**config.mk**
```make
export PLATFORM = asap7
export DESIGN_NAME = hazard_scoreboard
export DESIGN_NICKNAME = d
export VERILOG_FILES = /design/src/rtl/hazard_scoreboard.sv
export SDC_FILE = /design/constraint.sdc
export NUM_CORES = 1
export LEC_CHECK = 0
export ABC_CLOCK_PERIOD_IN_PS = 270
export BUFFER_PORTS_ARGS = -buffer_cell BUFx3_ASAP7_75t_R
export CAP_MARGIN = 0
export CORE_UTILIZATION = 23
export CORNER = BC
export DETAILED_ROUTE_END_ITERATION = 8
export HOLD_SLACK_MARGIN = 15.0
export PLACE_DENSITY = 0.54
export RECOVER_POWER = 25
export SLEW_MARGIN = 40
export SYNTH_ARGS = -nofsm -noshare
export SYNTH_HDL_FRONTEND = slang
export SYNTH_SLANG_ARGS = --single-unit
```
**constraint.sdc**
```tcl
# times in ps, capacitances in fF
create_clock -name i_clk -period 270 [get_ports i_clk]
set_input_delay 13.5 -clock i_clk [delete_from_list [all_inputs] [get_ports i_clk]]
set_output_delay 13.5 -clock i_clk [all_outputs]
set_load 1 [all_outputs]
```
**src/rtl/hazard_scoreboard.sv**
```systemverilog
// Hazard unit beside decode: shift-register scoreboard of in-flight writes,
// RAW/load-use/control/memory hazard detection and execute-stage bypass selects.
module hazard_scoreboard #(
  parameter  int REG_AW   = 5,
  parameter  int DEPTH    = 3,
  parameter  int FWD_EN   = 1,
  parameter  int LOAD_LAT = 1,
  parameter  int FLUSH    = 2,
  parameter  int PERF_W   = 32,
  localparam int SEL_W    = $clog2(DEPTH + 1)
) (
  input  logic              i_clk,
  input  logic              i_rst,
  input  logic              i_id_valid,
  input  logic [REG_AW-1:0] i_id_rs1,
  input  logic [REG_AW-1:0] i_id_rs2,
  input  logic              i_id_rs1_use,
  input  logic              i_id_rs2_use,
  input  logic [REG_AW-1:0] i_id_rd,
  input  logic              i_id_rd_we,
  input  logic              i_id_is_load,
  input  logic              i_jump_taken,
  input  logic              i_imem_ready,
  input  logic              i_dmem_ready,
  input  logic              i_dmem_use,
  output logic              o_data_hazard,
  output logic              o_control_hazard,
  output logic              o_stall,
  output logic              o_imem_stall,
  output logic              o_dmem_stall,
  output logic [SEL_W-1:0]  o_fwd_sel_rs1,
  output logic [SEL_W-1:0]  o_fwd_sel_rs2,
  output logic [PERF_W-1:0] o_hazard_cycles
);

  localparam int CNT_W = (FLUSH > 1) ? $clog2(FLUSH) : 1;

  logic [DEPTH:1]             r_valid;
  logic [DEPTH:1]             r_load;
  logic [DEPTH:1][REG_AW-1:0] r_rd;
  logic [CNT_W-1:0]           r_flush_cnt;
  logic [PERF_W-1:0]          r_hazard_cycles;

  logic [DEPTH:1]   w_match1;
  logic [DEPTH:1]   w_match2;
  logic             w_found1;
  logic             w_found2;
  logic [SEL_W-1:0] w_y1;
  logic [SEL_W-1:0] w_y2;
  logic             w_lu1;
  logic             w_lu2;
  logic             w_raw;
  logic             w_ctrl;
  logic             w_imem_stall;
  logic             w_dmem_stall;
  logic             w_stall;
  logic             w_data_hazard;
  logic             w_new_valid;

  // Youngest matching stage per source; load-use is judged on that stage only.
  always_comb begin
    w_match1 = '0;
    w_match2 = '0;
    w_found1 = 1'b0;
    w_found2 = 1'b0;
    w_y1     = '0;
    w_y2     = '0;
    w_lu1    = 1'b0;
    w_lu2    = 1'b0;
    for (int k = 1; k <= DEPTH; k++) begin
      w_match1[k] = i_id_rs1_use & r_valid[k] & (r_rd[k] == i_id_rs1);
      w_match2[k] = i_id_rs2_use & r_valid[k] & (r_rd[k] == i_id_rs2);
      if (w_match1[k] && !w_found1) begin
        w_found1 = 1'b1;
        w_y1     = SEL_W'(k);
        w_lu1    = (k <= LOAD_LAT) && r_load[k];
      end
      if (w_match2[k] && !w_found2) begin
        w_found2 = 1'b1;
        w_y2     = SEL_W'(k);
        w_lu2    = (k <= LOAD_LAT) && r_load[k];
      end
    end
  end

  always_comb begin
    if (FWD_EN != 0) begin
      w_raw         = w_lu1 | w_lu2;
      o_fwd_sel_rs1 = (w_found1 && !w_lu1) ? w_y1 : '0;
      o_fwd_sel_rs2 = (w_found2 && !w_lu2) ? w_y2 : '0;
    end else begin
      w_raw         = (|w_match1) | (|w_match2);
      o_fwd_sel_rs1 = '0;
      o_fwd_sel_rs2 = '0;
    end
  end

  assign w_ctrl        = i_jump_taken | (r_flush_cnt != '0);
  assign w_imem_stall  = ~i_imem_ready;
  assign w_dmem_stall  = ~i_dmem_ready & i_dmem_use;
  assign w_stall       = w_dmem_stall | (w_imem_stall & i_jump_taken & ~i_dmem_use);
  // Control wins over data: a squashed instruction never requests a bubble.
  assign w_data_hazard = i_id_valid & w_raw & ~w_ctrl;
  assign w_new_valid   = i_id_valid & i_id_rd_we & (i_id_rd != '0) & ~w_data_hazard & ~w_ctrl;

  assign o_data_hazard    = w_data_hazard;
  assign o_control_hazard = w_ctrl;
  assign o_stall          = w_stall;
  assign o_imem_stall     = w_imem_stall;
  assign o_dmem_stall     = w_dmem_stall;
  assign o_hazard_cycles  = r_hazard_cycles;

  // A stall freezes the scoreboard and flush count; the perf counter keeps running.
  always_ff @(posedge i_clk) begin
    if (i_rst) begin
      r_valid         <= '0;
      r_load          <= '0;
      r_rd            <= '0;
      r_flush_cnt     <= '0;
      r_hazard_cycles <= '0;
    end else begin
      if ((w_data_hazard || w_stall) && (r_hazard_cycles != {PERF_W{1'b1}}))
        r_hazard_cycles <= r_hazard_cycles + PERF_W'(1);
      if (!w_stall) begin
        for (int k = DEPTH; k >= 2; k--) begin
          r_valid[k] <= r_valid[k-1];
          r_load[k]  <= r_load[k-1];
          r_rd[k]    <= r_rd[k-1];
        end
        r_valid[1] <= w_new_valid;
        r_load[1]  <= i_id_is_load;
        r_rd[1]    <= i_id_rd;
        if (i_jump_taken)
          r_flush_cnt <= CNT_W'(FLUSH - 1);
        else if (r_flush_cnt != '0)
          r_flush_cnt <= r_flush_cnt - CNT_W'(1);
      end
    end
  end

endmodule
```
# == Word-level counts from Yosys, hierarchy flattened ==
# Index checks and enable logic that the tools add are counted.
# op_classes
add_sub_neg,2
n_eq_ne,7
mux,22
n_bitwise,29
n_reduce_logical,15
# op_table
cell,count
"32-bit by 1-bit adder with 32-bit output, second input constant",1
"32-bit != test, second input constant",1
5-bit == test,6
1-bit bitwise AND,21
1-bit two-way mux,16
2-bit two-way mux,6
1-bit logical AND,7
1-bit logical NOT,6
1-bit inverter,5
5-bit nonzero test,1
1-bit bitwise OR,3
1-bit logical OR,1
"1-bit subtractor, second input constant",1
# totals
reg_bits,52
inputBits,26
output_inout_bits,41
word_cells,82

# == Logic depth before layout (Yosys ltp) ==
# Gate-level depths: netlist (run 1).
# logic_depth
word_depth,15
ltp_mapped,9
ltp_nobuf,7

# == Worst setup path before layout (run 1) ==
# OpenSTA, ideal clock, no wires.
# synth_timing
path_kind,register to register
startpoint,register r_rd[4] (netlist name)
endpoint,"register r_hazard_cycles[26], in the netlist o_hazard_cycles[26]"
setup_ps,15.3
t_arrival_ps,246.8
required_ps,254.7
setup_slack_ps,7.9
path_stages_with_launch,9
path_buffers,1
synth_period_minus_slack_ps,262.1
cell_sequence,DFFHQNx1 -> XNOR2x1 -> OR4x1 -> OR4x1 -> AO21x1 -> BUFx6f -> AOI211x1 -> AND3x2 -> AO32x2
# synth_via
elab_chain_cells,14
elab_cells_between_ends,27
cone_classes,eq/ne (2); mux (10); bitwise (5); reduce/logical (10)
# synth_lines
element,line_no,source
from (decl),40,logic [DEPTH:1][REG_AW-1:0] r_rd;
"from (signal, indexed assignment)",128,r_rd[k] <= r_rd[k-1];
5-bit == test (on tied branches),"71, 72",
1-bit bitwise AND (on tied branches),"71, 72",
1-bit two-way mux (on tied branches),"73, 78",
1-bit logical NOT (on tied branches),"73, 78",
1-bit logical AND (on tied branches),"73, 78",
1-bit two-way mux (on tied branches),"73, 78",
1-bit logical NOT (on tied branches),"73, 78",
1-bit logical AND (on tied branches),"73, 78",
1-bit two-way mux (on tied branches),"73, 78",
1-bit bitwise OR *,88,w_raw = w_lu1 | w_lu2;
1-bit bitwise AND * (2 in a row),103,assign w_data_hazard = i_id_valid & w_raw & ~w_ctrl;
1-bit logical OR *,122,if ((w_data_hazard || w_stall) && (r_hazard_cycles != {PERF_W{1'b1}}))
1-bit logical AND *,122,
to (signal assigned),123,r_hazard_cycles <= r_hazard_cycles + PERF_W'(1);
to (decl),42,logic [PERF_W-1:0] r_hazard_cycles;
# Mark *: on every way between the ends. The rest lies on a longest branch, timed or not.
# A chain may end at the register's enable or synchronous reset.

# == Worst setup path in the final report (run 1) ==
# layout_timing
startpoint,register r_rd[1] (netlist name)
endpoint,"register r_hazard_cycles[14], in the netlist o_hazard_cycles[14]"
# Same word-level chain as after synthesis.

==> results of run 1 <==
-- metrics by stage --
| stage | setup WS [ps] | power (mW) |
|---|---|---|
| finish | 11.42 | 0.6318 |
| global route | 2.151 | 0.6504 |
| CTS | 7.732 | 0.6372 |
| detailed placement | 8.916 | 0.4213 |
| global placement | 12.00 | 0.4211 |
| floorplan | 7.871 | 0.3932 |
-- cells in the final DEF (no fill, tap or decap), drive strengths merged --
master   Yosys  routed
AO32         1       1
OA22         3       3
XNOR2       12      12
AO21        12      12
AND2         7       7
OR2          8       8
OA222        1       1
AND4        10      10
AO22         1       1
NOR3         2       2
OAI21       14      14
AOI211       3       3
AOI221       1       1
AOI21        3       3
OA21        11      11
AND3        14      14
CKINVDC      0       1
NAND2       26      26
AOI22        3       3
NOR2         5       5
OR4         13      13
DFFHQN      52      52
BUF         16     112
AO211        2       2
INV         56      57
AO221        1       1
OA211       28      28
XOR2        10      10
OR3         13      13
OR5          5       5
AND5         1       1
AO31         2       2
-- power by group through the flow --
| stage | sequential (mW) | combinational, mW | clock [mW] |
|---|---|---|---|
| floorplan | 0.324 | 0.0691 | 0 |
| global placement | 0.325 | 0.0965 | 0 |
| detailed placement | 0.325 | 0.0965 | 0 |
| CTS | 0.313 | 0.106 | 0.218 |
| global route | 0.314 | 0.110 | 0.227 |
| finish | 0.313 | 0.105 | 0.213 |
-- layer usage --
layer  vias to the layer above  GRT usage (%)  wire length (um)
M1                        1350              -                 -
M2                        1811          11.37               424
M3                         167          9.581               451
M4                          46          1.571                66
M5                           0          1.950                46
M6                           0              0                 0
M7                           -              0                 0
-- state kept, by name, summed over array words and instances, names as in the netlist --
| register | flops |
|---|---|
| r_rd | 15 |
| r_flush_cnt | 1 |
| o_hazard_cycles | 32 |
| r_load | 1 |
| r_valid | 3 |
-- repair_timing --
item | 4_1_cts | 5_1_grt
setup endpoints to repair | 0 | 1
resized for setup | 0 | 1
hold buffers | 26 | 0
setup buffers | 0 | 0
endpoints found under the hold margin | 15 | 0
-- kinds of logic (layout without fill, tap and decap cells) --
kind of cell / Yosys count / in the layout / synth area share (%)
xor gates and xnor gates: 22 / 22 / 8.302
and+or+nand+nor: 104 / 104 / 23.19
buffers and inverters: 72 / 170 / 8.977
DFF: 52 / 52 / 35.10
AOI/OAI and AO/OA: 86 / 86 / 24.43
-- final cells by class --
class	count	area (um2)	area share (%)
Multi-Input combinational cell	212	24.17	44.06
Sequential cell	52	15.16	27.64
Timing Repair Buffer	106	8.777	16.00
Tap cell	100	2.916	5.315
Inverter	56	2.449	4.465
Clock buffer	6	0.9477	1.727
Clock inverter	2	0.4374	0.7972
-- synth_stat cells --
master     n  area share, %
OR4x2      3           0.81
NOR3x1     1           0.37
OA211x2   28            7.6
BUFx3      4           0.81
AND2x2     6            1.2
NAND2x1   26            5.3
AOI221x1   1           0.47
NOR3x2     1           0.67
OA22x2     3            1.0
OR4x1     10            2.4
AO221x1    1           0.34
AND3x2     1           0.24
OR3x1     12            2.4
INVx1     56            5.7
OA21x2    11            2.6
BUFx6f     2           0.67
AO211x2    2            1.1
BUFx4      2           0.47
OR2x2      8            1.6
XNOR2x1    4            1.6
OAI21x1   14            3.8
AND5x1     1           0.27
NOR2x1     5            1.0
OR5x1      5            1.3
DFFHQNx1  52             35
AO32x2     1           0.30
XNOR2x2    8            3.0
AOI22x1    3            1.0
OR3x2      1           0.24
AOI211x1   3            1.2
XOR2x2    10            3.7
AND4x1    10            2.4
BUFx2      8            1.3
AND2x4     1           0.34
AO31x2     2            1.1
AND3x1    13            2.6
AO21x1    12            2.4
OA222x2    1           0.40
AOI21x1    3           0.81
AO22x2     1           0.34
-- worst max-delay path, cell delays in order, from the launching register on --
cell and delay [ps]:
DFFHQNx1 53, XNOR2x1 21, OR4x1 26, OR4x1 29, AO21x1 34, AO211x2 39
OR3x1 29, AOI221x1 12
-- worst paths after layout --
path / endpoint / cells after the start
setup / recovery: o_hazard_cycles[14]$_SDFFE_PP0P_ / 7
setup reg to reg: o_hazard_cycles[14]$_SDFFE_PP0P_ / 7
hold reg to reg: o_hazard_cycles[31]$_SDFFE_PP0P_ / 1
hold / removal: r_flush_cnt$_SDFFE_PP0N_ / 5
==> metrics.cfg, run 1 <==
[clock_network]
path_clk_slew_ps = 24
cts_root_buf = BUFx4
cts_htree_levels = 2
clockBufferDepth = 2
cts.sinks = 52
worst_skew_pair.late_latency_ps = 46
cts_buffers = 5
cts_tree = done

[floorplanning]
die-area_um2 = 246.6
ios = 67
start_util_pct = 23.42
placementRows = 50
die_y_um = 15.71
core_region_area_um2 = 184.4
dieWidth_um = 15.71

[pwr]
peakVddDrop_mv = 3.404
p_sw_uw = 169.6
internal-power_uw = 462.1
power.leakage_nw = 35.58
seq_power_share_pct = 49.6
p_clk_share_pct = 33.8
p_comb_share_pct = 16.6
switching_share_pct = 26.85
power-per-cell-area_mw_per_mm2 = 11520

[setup_path]
reg2reg_from = r_rd[1]$_SDFFE_PP0N_
worstSetupPathType = register to register
cp-start-kind = register
cp_data_arrival_time_ps = 293
end_kind = register
crit_fanout = 15
critical_path_required_ps = 304
r2r_setup_slack_ps = 11
cp-startpoint = r_rd[1]$_SDFFE_PP0N_

[route]
wl_um = 989
dr.pass1.iters = 4
route.vias.total = 3374
ant_nets = 0
viasPerCell = 6.318
drc = 0
wl_per_cell_um = 1.852
dr.first_iter.drc_count = 96

[synth]
synth.ff_latch_count = 52
postSynthAreaPerCell_um2 = 0.1286
synth_cell_types = 40
syn_inst = 336
ys_warn_count = 1
syn-num-nets = 362
ys_seq_area_share_pct = 35.10
syn_area_um2 = 43.20

[sta]
period_share_pct = 95.77
slew_headroom_pct = 74.11
grt_setup_unrepaired = false
worst_pin_slew_ps = 82.85
drv_slew = 0
clock.fmax_ghz = 3.867
fin_crit_ps = 258.6
whs_ps = 17.03
finClkSkew_ps = 3.351
hold_violations = 0
finalSetupViolCount = 0
setup_tns_ps = 0

[place]
gp_congestion = 0.5639
place_hpwl_um = 769.6
place_area_um2 = 51.69
portBuffers = 66
dp.cells = 500

[cells_and_area]
fin_cells = 534
finish.utilization_pct = 29.75
final_nets = 459
layout-drive-gt1-share_pct = 46.77
syn_to_final_growth_pct = 27.00
diodes = 0
n_fill_cell = 878
finish.instance_area_um2 = 54.86

[run_status]
status = finished clean

[global_routing]
grt_max_degree = 30
grt_pass1_vias = 3224
track_usage_pct = 5.016
grt-ovfl-total = 0
grt_pass1_wl_mm = 1.569

[worst_hold_path]
hold_class = input pin to register
hp-start = i_dmem_use

[run]
cap_violations = 0

Note: power is estimated with default switching activity, not from simulation.
==> inputs of run 2 (changes only) <==
RECOVER_POWER = default   (was 25)
REMOVE_ABC_BUFFERS = 1   (was default)
==> run 2 against run 1 <==
Against the previous run: clock power down 4%; combinational power about the same; via count down 0.47%; maximum frequency about the same; hold slack better by 1.3 ps; utilization up 0.20 points; sequential cell count unchanged; sequential power about the same; clock skew is 0.59 ps higher; largest power group unchanged.
==> metrics.cfg, run 2 (synthesis results as in run 1) <==
[global_routing]
grt_pass1_wl_mm = 1.559  ; was 1.569 mm
grt_max_degree = 32  ; was 30
grt_pass1_vias = 3240  ; was 3224
track_usage_pct = 4.911  ; was 5.016%
grt-ovfl-total = 0  ; unchanged

[pwr]
power-per-cell-area_mw_per_mm2 = 11320  ; was 11520 mW/mm2
power.leakage_nw = 36.48  ; was 35.58 nW
peakVddDrop_mv = 2.951  ; was 3.404 mV

[floorplanning]
dieWidth_um = 15.71  ; unchanged
placementRows = 50  ; unchanged
start_util_pct = 23.42  ; unchanged
die_y_um = 15.71  ; unchanged
ios = 67  ; unchanged
core_region_area_um2 = 184.4  ; unchanged
die-area_um2 = 246.6  ; unchanged

[clock_network]
cts_htree_levels = 2  ; unchanged
worst_skew_pair.late_latency_ps = 46  ; about the same
cts_root_buf = BUFx4  ; unchanged
path_clk_slew_ps = 23  ; was 24 ps
cts.sinks = 52  ; unchanged
postCtsSetupBuffers = 0  ; unchanged
cts_buffers = 5  ; unchanged
clockBufferDepth = 2  ; unchanged
cts_tree = done  ; unchanged

[sta]
setup_slack_ps = 11.30  ; was 11.42 ps
drv_slew = 0  ; unchanged
grt_setup_unrepaired = false  ; unchanged
setup_tns_ps = 0  ; unchanged
period_share_pct = 95.82  ; was 95.77%
slew_headroom_pct = 79.55  ; was 74.11%
finalSetupViolCount = 0  ; unchanged
whs_ps = 18.35  ; was 17.03 ps
worst_pin_slew_ps = 65.45  ; was 82.85 ps
hold_violations = 0  ; unchanged
fin_crit_ps = 258.7  ; was 258.6 ps
finClkSkew_ps = 3.942  ; was 3.351 ps
clock.fmax_ghz = 3.865  ; was 3.867 GHz

[route]
wl_per_cell_um = 1.820  ; was 1.852 um
dr.pass1.iters = 2  ; was 4
wl_um = 983  ; was 989 um
dr_wl_m4_um = 76  ; was 66 um
viasPerCell = 6.219  ; was 6.318
ant_nets = 0  ; unchanged
drc = 0  ; unchanged
wl_m3_um = 469  ; was 451 um
route.vias.total = 3358  ; was 3374
dr.first_iter.drc_count = 49  ; was 96
m2_length_um = 405  ; was 424 um

[setup_path]
max_stage_delay_ps = 54  ; was 53 ps
cp-start-kind = register  ; unchanged
cp_data_arrival_time_ps = 293  ; about the same
path_buf_inv = 0  ; unchanged
critical-path-slowest-cell = DFFHQNx1  ; unchanged
end_kind = register  ; unchanged
critical_path_required_ps = 304  ; about the same
crit_fanout = 15  ; unchanged
path_cells = XNOR2x1 -> OR4x1 -> OR4x1 -> AO21x1 -> AO211x2 -> OR3x1 -> AOI221x1  ; unchanged
crit_family = simple AND/OR/NAND/NOR gates  ; was compound AO/OA/AOI/OAI gates
crit_path_frequent_cell = OR4x1  ; unchanged
worstSetupPathType = register to register  ; unchanged

[cells_and_area]
diodes = 0  ; unchanged
multiInputGateArea_um2 = 24.17  ; unchanged
layout_common_cells = BUFx3, INVx1, DFFHQNx1  ; unchanged
syn_to_final_growth_pct = 27.84  ; was 27.00%
final_common_cell = BUFx3  ; unchanged
largest_register_ffs = 32  ; unchanged
finish.utilization_pct = 29.94  ; was 29.75%
n_fill_cell = 848  ; was 878
layout-drive-gt1-share_pct = 47.50  ; was 46.77%
finish.instance_area_um2 = 55.23  ; was 54.86 um2
seqCellArea_um2 = 15.16  ; unchanged
final_nets = 465  ; was 459

[worst_hold_path]
hold_class = input pin to register  ; unchanged

[place]
place_area_um2 = 52.12  ; was 51.69 um2
dp_slack_ps = 8.856  ; was 8.916 ps
place_hpwl_um = 756.3  ; was 769.6 um
portBuffers = 66  ; unchanged
gp_congestion = 0.5374  ; was 0.5639

[run_status]
status = finished clean  ; unchanged

[run]
cap_violations = 0  ; unchanged

-- run 2: final cells by class --
type                            instances  share of cell area, %
Clock buffer                            7                  1.848
Multi-Input combinational cell        212                  43.77
Sequential cell                        52                  27.46
Inverter                               56                  4.435
Tap cell                              100                  5.280
Clock inverter                          1                 0.1848
Timing Repair Buffer                  112                  17.03
-- run 2: final timing paths --
path | endpoint | slack [ps] | startpoint | depth (start not counted)
worst max-delay path | o_hazard_cycles[14]$_SDFFE_PP0P_ | 11 | r_rd[1]$_SDFFE_PP0N_ | 7
worst min-delay path | r_flush_cnt$_SDFFE_PP0N_ | 18 | i_dmem_use | 5
worst min register to register | o_hazard_cycles[31]$_SDFFE_PP0P_ | 41 | o_hazard_cycles[31]$_SDFFE_PP0P_ | 1
worst max register to register | o_hazard_cycles[14]$_SDFFE_PP0P_ | 11 | r_rd[1]$_SDFFE_PP0N_ | 7
-- run 2: worst register-to-register path, stage delays in order (launching register included) --
cell	delay (ps)
DFFHQNx1	54
XNOR2x1	21
OR4x1	28
OR4x1	29
AO21x1	34
AO211x2	41
OR3x1	29
AOI221x1	12
-- run 2: per-layer routing --
metal  vias up  share of wire (%)  global-route usage (%)
M3         155                 48                   9.814
M4          38                7.7                   1.940
M6           0                  0                       0
M2        1801                 41                   10.71
M5           0                3.2                   1.383
M1        1364                  -                       -
M7           -                  0                       0
-- run 2: repair_timing --
item,in CTS,in global routing
resized for setup,0,1
hold endpoints to repair,20,0
hold buffers,27,0
endpoints found under the setup margin,0,1
-- run 2: power breakdown --
part / switching, mW / internal, mW
sequential: 0.0132 / 0.300
clock: 0.103 / 0.102
combinational: 0.0453 / 0.0619
-- run 2: per-stage QoR --
stage / std cells / power (mW)
3_3_place_gp: 505 / 0.4223
5_1_grt: 540 / 0.6433
4_1_cts: 540 / 0.6294
3_5_place_dp: 505 / 0.4228
2_1_floorplan: 320 / 0.3887
6_report: 540 / 0.6252
